`config.mk`:
```
export PLATFORM = asap7
export DESIGN_NAME = cntr8_ctrl_flat
export DESIGN_NICKNAME = d
export VERILOG_FILES = /design/src/rtl/cntr8_pkg.sv /design/src/rtl/cntr8_ctrl_if.sv /design/src/rtl/cntr8_ns.sv /design/src/rtl/cntr8_ctrl.sv /design/src/flat_wrapper.sv
export SDC_FILE = /design/constraint.sdc
export NUM_CORES = 1
export LEC_CHECK = 0
export BUFFER_PORTS_ARGS = -buffer_cell BUFx2_ASAP7_75t_R
export CAP_MARGIN = 15
export CORE_AREA = 2 2 6.1 6.3
export CORNER = WC
export CTS_CLUSTER_SIZE = 30
export DETAILED_ROUTE_END_ITERATION = 8
export DIE_AREA = 0 0 8.1 8.3
export GPL_TIMING_DRIVEN = 0
export HOLD_SLACK_MARGIN = 8.0
export PLACE_DENSITY = 0.57
export SLEW_MARGIN = 20
export SYNTH_ARGS = -nofsm -noshare
export SYNTH_HDL_FRONTEND = slang
export SYNTH_SLANG_ARGS = --single-unit
```
`constraint.sdc`:
```
# times in ps, capacitances in fF
create_clock -name clk -period 380 [get_ports clk]
set_clock_uncertainty 10 [all_clocks]
set_input_delay 19 -clock clk [delete_from_list [all_inputs] [get_ports clk]]
set_output_delay 19 -clock clk [all_outputs]
set_load 1 [all_outputs]
```
`src/rtl/cntr8_pkg.sv`:
```
// Shared types and constants for the cntr8 up/down counter stage.
package cntr8_pkg;

  localparam int unsigned CNTR_W = 3;
  localparam logic [CNTR_W-1:0] CNTR_MAX = 3'd7;

  // Controller state: IDLE when the last edge did not step the counter.
  typedef enum logic [1:0] {
    ST_IDLE = 2'b00,
    ST_UP   = 2'b01,
    ST_DOWN = 2'b10
  } state_e;

endpackage

```
`src/rtl/cntr8_ctrl_if.sv`:
```
// Control/status bundle for cntr8_ctrl: load/step requests in, count and flags out.
interface cntr8_ctrl_if;
  import cntr8_pkg::*;

  logic              load;
  logic [CNTR_W-1:0] d_in;
  logic              inc;
  logic              dec;
  logic [CNTR_W-1:0] q;
  logic              dir;
  logic              wrap;
  logic              busy;

  modport master (
    output load, d_in, inc, dec,
    input  q, dir, wrap, busy
  );

  modport slave (
    input  load, d_in, inc, dec,
    output q, dir, wrap, busy
  );

endinterface

```
`src/rtl/cntr8_ns.sv`:
```
// Combinational next-state logic for the cntr8 counter stage.
// Optional saturation (no wrap-around) is selected with macro CNTR8_SAT_EN.
module cntr8_ns
  import cntr8_pkg::*;
#(
  parameter bit WRAP_PULSE = 1'b1
) (
  input  logic [CNTR_W-1:0] q,
  input  logic              dir,
  input  logic              load,
  input  logic [CNTR_W-1:0] d_in,
  input  logic              inc,
  input  logic              dec,
  output logic [CNTR_W-1:0] next_q,
  output logic              next_dir,
  output logic              next_wrap,
  output state_e            next_state
);

  // Priority: load, then inc&dec cancel, then inc, then dec, else hold.
  always_comb begin
    next_q     = q;
    next_dir   = dir;
    next_wrap  = 1'b0;
    next_state = ST_IDLE;
    if (load) begin
      next_q = d_in;
    end else if (inc && dec) begin
      next_q = q;
    end else if (inc) begin
      next_dir = 1'b1;
`ifdef CNTR8_SAT_EN
      // Blocked step at the top: hold and report idle.
      if (q != CNTR_MAX) begin
        next_q     = q + 3'd1;
        next_state = ST_UP;
      end
`else
      next_q     = q + 3'd1;
      next_wrap  = WRAP_PULSE && (q == CNTR_MAX);
      next_state = ST_UP;
`endif
    end else if (dec) begin
      next_dir = 1'b0;
`ifdef CNTR8_SAT_EN
      // Blocked step at the bottom: hold and report idle.
      if (q != '0) begin
        next_q     = q - 3'd1;
        next_state = ST_DOWN;
      end
`else
      next_q     = q - 3'd1;
      next_wrap  = WRAP_PULSE && (q == '0);
      next_state = ST_DOWN;
`endif
    end
  end

endmodule

```
`src/rtl/cntr8_ctrl.sv`:
```
// 3-bit up/down counter stage with synchronous load, direction tracking and
// a one-cycle wrap pulse. All outputs come straight from flops.
// Macro CNTR8_SAT_EN selects saturating instead of modulo-8 counting.
module cntr8_ctrl
  import cntr8_pkg::*;
#(
  parameter logic [CNTR_W-1:0] RST_VAL    = 3'b000,
  parameter bit                WRAP_PULSE = 1'b1
) (
  input logic         clk,
  input logic         reset_n,
  cntr8_ctrl_if.slave bus
);

  logic [CNTR_W-1:0] count_q, count_d;
  logic              dir_q, dir_d;
  logic              wrap_q, wrap_d;
  state_e            state_q, state_d;

  cntr8_ns #(
    .WRAP_PULSE (WRAP_PULSE)
  ) u_ns (
    .q          (count_q),
    .dir        (dir_q),
    .load       (bus.load),
    .d_in       (bus.d_in),
    .inc        (bus.inc),
    .dec        (bus.dec),
    .next_q     (count_d),
    .next_dir   (dir_d),
    .next_wrap  (wrap_d),
    .next_state (state_d)
  );

  // Count, direction, wrap flag and FSM state; reset wins asynchronously.
  always_ff @(posedge clk or negedge reset_n) begin
    if (!reset_n) begin
      count_q <= RST_VAL;
      dir_q   <= 1'b1;
      wrap_q  <= 1'b0;
      state_q <= ST_IDLE;
    end else begin
      count_q <= count_d;
      dir_q   <= dir_d;
      wrap_q  <= wrap_d;
      state_q <= state_d;
    end
  end

  // Outputs are direct flop values; busy decodes the registered state.
  always_comb begin
    bus.q    = count_q;
    bus.dir  = dir_q;
    bus.wrap = wrap_q;
    bus.busy = (state_q != ST_IDLE);
  end

endmodule
```
`src/flat_wrapper.sv`:
```
// flat-port wrapper written by rule: the top's interface ports become plain ports
module cntr8_ctrl_flat import cntr8_pkg::*;
#(
  parameter logic [CNTR_W-1:0] RST_VAL    = 3'b000,
  parameter bit                WRAP_PULSE = 1'b1
)
  (clk, reset_n, bus_load, bus_d_in, bus_inc, bus_dec, bus_q, bus_dir, bus_wrap, bus_busy);
  cntr8_ctrl_if bus_i ();
  input logic clk;
  input logic reset_n;
  input wire logic [$bits(bus_i.load)-1:0] bus_load;
  input wire logic [$bits(bus_i.d_in)-1:0] bus_d_in;
  input wire logic [$bits(bus_i.inc)-1:0] bus_inc;
  input wire logic [$bits(bus_i.dec)-1:0] bus_dec;
  output wire logic [$bits(bus_i.q)-1:0] bus_q;
  output wire logic [$bits(bus_i.dir)-1:0] bus_dir;
  output wire logic [$bits(bus_i.wrap)-1:0] bus_wrap;
  output wire logic [$bits(bus_i.busy)-1:0] bus_busy;
  assign bus_i.load = bus_load;
  assign bus_i.d_in = bus_d_in;
  assign bus_i.inc = bus_inc;
  assign bus_i.dec = bus_dec;
  assign bus_q = bus_i.q;
  assign bus_dir = bus_i.dir;
  assign bus_wrap = bus_i.wrap;
  assign bus_busy = bus_i.busy;
  cntr8_ctrl #(.RST_VAL(RST_VAL), .WRAP_PULSE(WRAP_PULSE)) u_core (.clk(clk), .reset_n(reset_n), .bus(bus_i));
endmodule
```
; Word level (Yosys, flattened, before mapping)
; Index checks and enable logic that the tools add are counted.
[word_totals]
ff_bits = 7
input_bits = 8
word_cells = 31
[classes]
addsub = 2
eq_ne = 2
muxes = 14
bitwise = 2
reduce_logical = 7
[op_table]
columns = operator, count
row1 = $mux 3, 4
row2 = $mux 2, 4
row3 = $mux 1, 6
row4 = $reduce_bool 2->1, 2
row5 = $add 3x1->3 const B, 1
row6 = $eq 3x3->1 const B, 1
row7 = $logic_not 3->1, 1
row8 = $reduce_and 3->1, 1
row9 = $reduce_bool 3->1, 1
row10 = $sub 3x1->3 const B, 1
row11 = $ne 2x2->1 const B, 1
row12 = $not 1->1, 2
row13 = $reduce_and 2->1, 1
row14 = $logic_and 1x1->1, 1

; Logic depth before layout (Yosys ltp)
; Gate-level depths: netlist (run 1).
[logic_depth]
ltp_word = 5
mapped_depth = 4
ltp_nobuf = 4

; Hierarchy
; From an unflattened synthesis (run 1), not the netlist that was laid out.
[hier_totals]
hier_cells = 43
hier_area_um2 = 6.022
[by_module_without_submodules]
columns = module, instances, cells_per_inst, area_each_um2
row1 = cntr8_ctrl, 1, 14, 3.135
row2 = cntr8_ns, 1, 29, 2.887

; Least setup slack after synthesis (run 1)
; No wires, ideal clock.
[synth_timing]
kind = register -> register
startpoint = register u_core.count_q[0], in the netlist u_core.bus.q[0]
endpoint = register u_core.count_q[2], in the netlist u_core.bus.q[2]
arrival_time_ps = 257.7
path_slack_ps = 78.4
path_stages_with_launch = 5
cell_sequence = DFFASRHQNx1 INVx4 AND4x2 OR4x1 OA221x2
[synth_between]
elab_chain_len = 5
word_cells_on_any_way = 6
classes_between = add/sub (2) / mux (4)
[synth_rtl]
columns = item, line
row1 = from (decl), cntr8_ctrl.sv:15  ; logic [CNTR_W-1:0] count_q, count_d;
row2 = from (signal assigned), cntr8_ctrl.sv:43  ; count_q <= count_d;
row3 = $sub 3x1->3, cntr8_ns.sv:52  ; next_q = q - 3'd1;
row4 = $mux 3, cntr8_ns.sv:43  ; end else if (dec) begin
row5 = $mux 3 *, cntr8_ns.sv:30  ; end else if (inc) begin
row6 = $mux 3 *, cntr8_ns.sv:28  ; end else if (inc && dec) begin
row7 = $mux 3 *, cntr8_ns.sv:26  ; if (load) begin
; Every way passes the cells marked *; elsewhere a longest branch is shown, timed or not. The select of a mux whose other input is x is not followed.
; A chain may end at the register's enable or synchronous reset.

; Worst setup path after layout (run 1)
; Same ends and word-level chain as after synthesis.

==> results.yml, run 1 <==
floorplan:
  start_util: 0.353
  die_h_um: 8.30
  die_w_um: 8.10
  rows: 15
  pin_count: 14
  core_sq_um: 16.2
  die_area_sq_um: 67.2
detailed_routing:
  wl_m2_um: 43
  routedWlPerCell_um: 1.15
  vias: 451
  drtAntennaViolNets: 0
  drc_errors: 0
  dr_wl_m4_um: 11
  route.m3.wl_um: 53
  first_pass_iters: 2
  routed_wl_um: 118
  drt_iter0_markers: 9
  vias_per_cell: 4.38
finish:
  multiInputGateArea_sq_um: 2.51
  area_delta_synth_final_pct: 54.3
  finalNonFillerCells: 103
  utilization: 0.545
  num-nets-final: 82
  seqCellArea_sq_um: 2.65
  drive_gt1_frac: 0.521
  nFillCells: 93
  diodes: 0
  final_area_sq_um: 8.82
synthesis:
  seq_area_frac_synth: 0.464
  yosys_register_bits: 7
  ys_warn_count: 1
  synthesis.instances: 40
  synth_ff_type: "DFFASRHQNx1"
  async_flop_share: 1.00
  synth_area_leaders: "DFFASRHQNx1 (46%), NAND2x1 (7.7%), OR3x1 (4.6%)"
  yosys.cell_count.top_type: "DFFASRHQNx1"
  yosys.area.top_type: "DFFASRHQNx1"
  syn_area_per_cell_sq_um: 0.143
  synth_commonest_cells: "DFFASRHQNx1 (7), INVx1 (5), NAND2x1 (5)"
  synth_top_area_share: 0.464
  synth_cell_types: 21
  syn_area_sq_um: 5.72
clock_tree:
  cts_tree: "done"
  clkTransAtPathRegs_ps: 24
  clockBufferDepth: 2
  h-tree-depth: 1
  post-cts-setup-buffers: 0
  clock-root-buffer: "BUFx2"
  clock_latency_ps: 54
  cts_sinks: 7
  cts_buffers: 3
power_and_ir_drop:
  pwr-share-comb: 0.303
  p_sw_uw: 14.4
  p_leak_nw: 77.4
  clockPowerShare: 0.324
  power_frac_seq: 0.374
  p_sw_frac: 0.319
  p_int_uw: 30.7
  power.total_uw: 45.1
  peakVddDrop_mv: 1.12
  powerDensity_nw_per_um2: 5120
critical_path:
  cp-start-kind: "flip-flop"
  worstReg2RegEnd: "u_core.bus.q[2]$_DFFE_PN0P_"
  slowest_delay_ps: 125
  cp.buffers_inverters: 1
  rr_worst_depth: 4
  cp-end-kind: "flip-flop"
  cp.required_ps: 395
  crit_type: "reg -> reg"
  worst-path-max-fanout: 4
  slowest_stage: "DFFASRHQNx1"
  cp_data_arrival_time_ps: 326
  r2r-start: "u_core.bus.q[0]$_DFFE_PN0P_"
  cp_top_family: "flip-flops"
  crit_chain: "INVx4 -> AND4x2 -> OR4x1 -> OA221x2"
  ff2ff_setup_slack_ps: 69
global_route:
  overflow: 0
  grt_pass1_vias: 430
  grt_start_max_net_pins: 8
  grt_use_total: 0.0229
  grt_pass1_wl_um: 194
timing:
  min_period_ps: 311
  hold_ws_ps: 14.4
  slew_headroom: 0.712
  tns_ps: 0
  final_max_slew_viol_count: 0
  fmax_mhz: 3220
  setup_slack_ps: 69.4
  finalHoldViolCount: 0
  rsz0062_at_grt: "false"
  setup-violations-final: 0
  tightest_slew_ps: 92.1
  period_share: 0.817
worst_hold_path:
  holdCritPathClass: "in -> reg"
  min_path_cells: 3
  hp-start: "bus_d_in[0]"
  min_to: "u_core.bus.q[0]$_DFFE_PN0P_"
placement:
  gp_congestion: 0.498
  hpwl_um: 91.3
  placed_area_sq_um: 7.80
  placedCellCount: 89
  dp_slack_ps: 72.0
  io_buffers: 13
outcome:
  outcome: "finished, final reports clean"
run:
  drv_cap: 0
[final cells by class]
cell class | count | share of cell area
repair buffers | 23 | 0.190
flip-flops and latches | 7 | 0.301
multi-input cells | 23 | 0.284
tie cells | 7 | 0.0347
inverters | 9 | 0.0579
clock buffers | 4 | 0.0331
well taps | 30 | 0.0992
[sequential cells by signal, summed over array words and instances (netlist names)]
| name | count |
|---|---|
| u_core.state_q | 2 |
| u_core.bus.dir | 1 |
| u_core.bus.wrap | 1 |
| u_core.bus.q | 3 |
[layout by cell type, fill, tap and decap left out]
cell type	synthesis	routed
OR4x1	1	1
AND3x1	1	1
OR3x1	3	3
INVx1	5	5
DFFASRHQNx1	7	7
AO221x1	1	1
XNOR2x2	1	1
NAND2x1	5	5
XNOR2x1	1	1
INVx2	2	2
OR2x2	1	1
AND2x2	1	1
OA21x2	1	1
OA221x2	1	1
INVx4	2	2
AO21x1	1	1
AND4x2	2	2
BUFx2	0	27
AOI21x1	1	1
TIEHIx1	1	7
NOR2x1	1	1
AND4x1	1	1
[worst max-delay path by stage]
stage	from	to	slack (ps)	cells past startpoint
after detailed placement	u_core.bus.q[0]$_DFFE_PN0P_	u_core.bus.q[2]$_DFFE_PN0P_	72	4
after CTS	u_core.bus.q[0]$_DFFE_PN0P_	u_core.bus.q[2]$_DFFE_PN0P_	71	4
after floorplan	u_core.bus.q[0]$_DFFE_PN0P_	u_core.bus.q[2]$_DFFE_PN0P_	78	4
after global routing	u_core.bus.q[0]$_DFFE_PN0P_	u_core.bus.q[2]$_DFFE_PN0P_	64	4
final	u_core.bus.q[0]$_DFFE_PN0P_	u_core.bus.q[2]$_DFFE_PN0P_	69	4
after global placement	u_core.bus.q[0]$_DFFE_PN0P_	u_core.bus.q[2]$_DFFE_PN0P_	73	4
[cell families after synthesis]
kind of cell / count (synthesis) / share of synthesized area
compound gates: 5 / 0.120
xor+xnor: 2 / 0.0587
buf+inv: 9 / 0.0893
flops: 7 / 0.464
other cells: 1 / 0.00765
simple gates: 16 / 0.260
[worst min-delay path, delay by kind of cell]
family / cells / cell delay (ps)
buffers and inverters: 2 / 49
AO/OA/AOI/OAI: 1 / 34
[power groups by stage]
| stage | logic [mW] | clock network [mW] | registers (mW) |
|---|---|---|---|
| 2_1_floorplan | 0.00817 | 0 | 0.0170 |
| 3_3_place_gp | 0.0125 | 0 | 0.0172 |
| 3_5_place_dp | 0.0125 | 0 | 0.0172 |
| 4_1_cts | 0.0138 | 0.0149 | 0.0169 |
| 5_1_grt | 0.0145 | 0.0158 | 0.0170 |
| 6_report | 0.0137 | 0.0146 | 0.0169 |
[per-layer routing]
metal	vias to the layer above	part of all wire	track usage
M1	187	-	-
M2	235	0.36	0.0448
M3	22	0.45	0.0395
M4	7	0.093	0.0156
M6	0	0	0
M7	-	0	0
M5	0	0.085	0.0137
[timing repair]
action | 4_1_cts | 5_1_grt
hold buffers | 10 | 0
endpoints found under the setup margin | 0 | 0
hold endpoints to repair | 13 | 0
gates resized for setup | 0 | 0
Power figures use the tool's default switching activity.
==> inputs of run 2 (changes only) <==
--- a/config.mk
+++ b/config.mk
@@ -5,6 +5,7 @@
 export SDC_FILE = /design/constraint.sdc
 export NUM_CORES = 1
 export LEC_CHECK = 0
+export ABC_AREA = 1
 export BUFFER_PORTS_ARGS = -buffer_cell BUFx2_ASAP7_75t_R
 export CAP_MARGIN = 15
 export CORE_AREA = 2 2 6.1 6.3
@@ -14,7 +15,7 @@
 export DIE_AREA = 0 0 8.1 8.3
 export GPL_TIMING_DRIVEN = 0
 export HOLD_SLACK_MARGIN = 8.0
-export PLACE_DENSITY = 0.57
+export PLACE_DENSITY = 0.7
 export SLEW_MARGIN = 20
 export SYNTH_ARGS = -nofsm -noshare
 export SYNTH_HDL_FRONTEND = slang
==> constraint.sdc (replaced) <==
# times in ps, capacitances in fF
create_clock -name clk -period 310 [get_ports clk]
set_clock_uncertainty 10 [all_clocks]
set_input_delay 15.5 -clock clk [delete_from_list [all_inputs] [get_ports clk]]
set_output_delay 15.5 -clock clk [all_outputs]
set_load 1 [all_outputs]
==> results.yml, run 2 <==
global_route:
  grt_pass1_vias: 539
  grt_start_max_net_pins: 8
  grt_use_total: 0.0273
  grt_pass1_wl_um: 241
  overflow: 0
timing:
  finalHoldViolCount: 0
  rsz0062_at_grt: "false"
  final_max_slew_viol_count: 0
  min_period_ps: 296
  slew_headroom: 0.731
  tns_ps: 0
  period_share: 0.954
  fmax_mhz: 3380
  setup-violations-final: 0
  tightest_slew_ps: 86.1
critical_path:
  worst-path-max-fanout: 6
  cp-end-kind: "flip-flop"
  cp-start-kind: "flip-flop"
  crit_end: "u_core.bus.q[2]$_DFFE_PN0P_"
  cp_data_arrival_time_ps: 312
  slowest_delay_ps: 121
  r2r-start: "u_core.bus.q[1]$_DFFE_PN0P_"
  cp_top_family: "flip-flops"
  cp.buffers_inverters: 1
  ff2ff_setup_slack_ps: 14
  critical_path_depth: 5
  worstReg2RegEnd: "u_core.bus.q[2]$_DFFE_PN0P_"
  crit_chain: "INVx2 -> OAI21x1 -> NAND3x1 -> AOI21x1 -> OAI21x1"
  crit_type: "reg -> reg"
  timing.critical_path.mode_cell: "OAI21x1"
  slowest_stage: "DFFASRHQNx1"
  critical_path.startpoint: "u_core.bus.q[1]$_DFFE_PN0P_"
  cp.required_ps: 327
  rr_worst_depth: 5
floorplan:
  die_h_um: 8.30
  start_util: 0.477
  die_w_um: 8.10
  die_area_sq_um: 67.2
  rows: 15
  pin_count: 14
  core_sq_um: 16.2
clock_tree:
  clockBufferDepth: 2
  cts_sinks: 7
  post-cts-setup-buffers: 0
  cts_buffers: 3
  cts_tree: "done"
  clock-root-buffer: "BUFx2"
  h-tree-depth: 1
  clock_latency_ps: 54
  clkTransAtPathRegs_ps: 22
run:
  drv_cap: 0
detailed_routing:
  vias: 538
  drt_iter0_markers: 17
  drc_errors: 0
  drtAntennaViolNets: 0
  vias_per_cell: 4.64
  routedWlPerCell_um: 1.14
  first_pass_iters: 2
  routed_wl_um: 132
worst_hold_path:
  holdCritPathClass: "in -> reg"
  min_path_cells: 4
finish:
  seqCellArea_sq_um: 2.65
  num-nets-final: 95
  final_area_sq_um: 10.6
  nFillCells: 93
  drive_gt1_frac: 0.465
  largest_reg_flops: 3
  layout_commonest_cell: "BUFx2"
  diodes: 0
  multiInputGateArea_sq_um: 3.79
  final_cell_mix: "BUFx2 (24), DFFASRHQNx1 (7), TIEHIx1 (7)"
  area_delta_synth_final_pct: 37.4
placement:
  placed_area_sq_um: 9.65
  io_buffers: 11
  hpwl_um: 113
  gp_congestion: 0.470
synthesis:
  synth_commonest_cells: "DFFASRHQNx1 (7), INVx1 (6), NAND2x1 (6), OAI21x1 (6)"
  ys_warn_count: 1
  synth_area_leaders: "DFFASRHQNx1 (34%), OAI21x1 (9.1%), AOI21x1 (7.6%)"
  async_flop_share: 1.00
  synth_cell_types: 23
  syn_area_per_cell_sq_um: 0.138
  seq_area_frac_synth: 0.344
  yosys_register_bits: 7
  yosys.cell_count.top_type: "DFFASRHQNx1"
  synth_ff_type: "DFFASRHQNx1"
  syn_area_sq_um: 7.71
  synth_top_area_share: 0.344
  synthesis.instances: 56
  yosys.area.top_type: "DFFASRHQNx1"
power_and_ir_drop:
  power.total_uw: 67.4
  p_leak_nw: 99.6
  peakVddDrop_mv: 2.04
  powerDensity_nw_per_um2: 6350
outcome:
  outcome: "finished, final reports clean"
[run 2: changes by cell type in the layout (fill, tap and decap cells not counted), moves of 2 or more]
cell,previous run,this run
AND4x2,2,0
AO21x2,0,2
AOI21x1,1,5
BUFx2,27,24
INVx4,2,0
INVx6,0,2
NOR2x1,1,5
OAI21x1,0,6
OR3x1,3,1
[run 2: how the worst min path moves through the flow]
stage,start,to,slack (ps)
floorplan,reset_n,u_core.bus.dir$_DFFE_PN1P_,-37
global placement,reset_n,u_core.state_q[1]$_DFF_PN0_,6
detailed placement,reset_n,u_core.state_q[0]$_DFF_PN0_,6
CTS,bus_dec,u_core.state_q[0]$_DFF_PN0_,13
global route,bus_load,u_core.bus.q[2]$_DFFE_PN0P_,14
finish,bus_dec,u_core.state_q[0]$_DFF_PN0_,13
[run 2: logic make-up (layout without fill, tap and decap cells)]
family / count (synthesis) / after routing / synth area share
buffers and inverters: 13 / 37 / 0.159
XOR/XNOR: 1 / 1 / 0.0208
flip-flops: 7 / 7 / 0.344
AO/OA/AOI/OAI: 17 / 17 / 0.242
other: 1 / 7 / 0.00567
AND/OR/NAND/NOR: 17 / 17 / 0.229
[run 2: worst register-to-register path, stage by stage, from the launching register on]
cell and delay [ps]:
DFFASRHQNx1 121, INVx2 47, OAI21x1 25, NAND3x1 27, AOI21x1 20, OAI21x1 19
[run 2: layout make-up]
class / count / area share
inverters: 10 / 0.0660
clock buffers: 4 / 0.0275
repair buffers: 20 / 0.138
well taps: 30 / 0.0825
flip-flops and latches: 7 / 0.250
plain buffers: 3 / 0.0495
multi-input cells: 35 / 0.358
tie cells: 7 / 0.0289
[run 2: routing by layer]
| metal | GRT usage | vias up | wire [um] |
|---|---|---|---|
| M1 | - | 228 | - |
| M2 | 0.0527 | 280 | 49 |
| M3 | 0.0501 | 23 | 60 |
| M4 | 0.0150 | 7 | 13 |
| M5 | 0.0168 | 0 | 8 |
| M6 | 0 | 0 | 0 |
| M7 | 0 | - | 0 |
[run 2: power breakdown]
part           total [mW]  internal [mW]  switching (mW)
Clock              0.0176         0.0101         0.00752
Combinational      0.0287         0.0133          0.0153
Sequential         0.0210         0.0189         0.00213
Total              0.0674         0.0423          0.0250
[run 2: per-stage QoR]
stage / util / instances / hold WS (ps) / setup slack [ps]
2_1_floorplan: - / 62 / -37.3 / 24.3
3_3_place_gp: 0.596 / 103 / 5.59 / 14.7
3_5_place_dp: 0.596 / 103 / 6.12 / 12.9
4_1_cts: 0.655 / 116 / 13.4 / 14.0
5_1_grt: 0.655 / 116 / 14.5 / 0.774
6_report: 0.655 / 116 / 13.2 / 14.2
[run 2: timing repair]
| action | 4_1_cts | 5_1_grt |
|---|---|---|
| hold buffers | 9 | 0 |
| hold endpoints to repair | 12 | 0 |
| resized for setup | 0 | 0 |
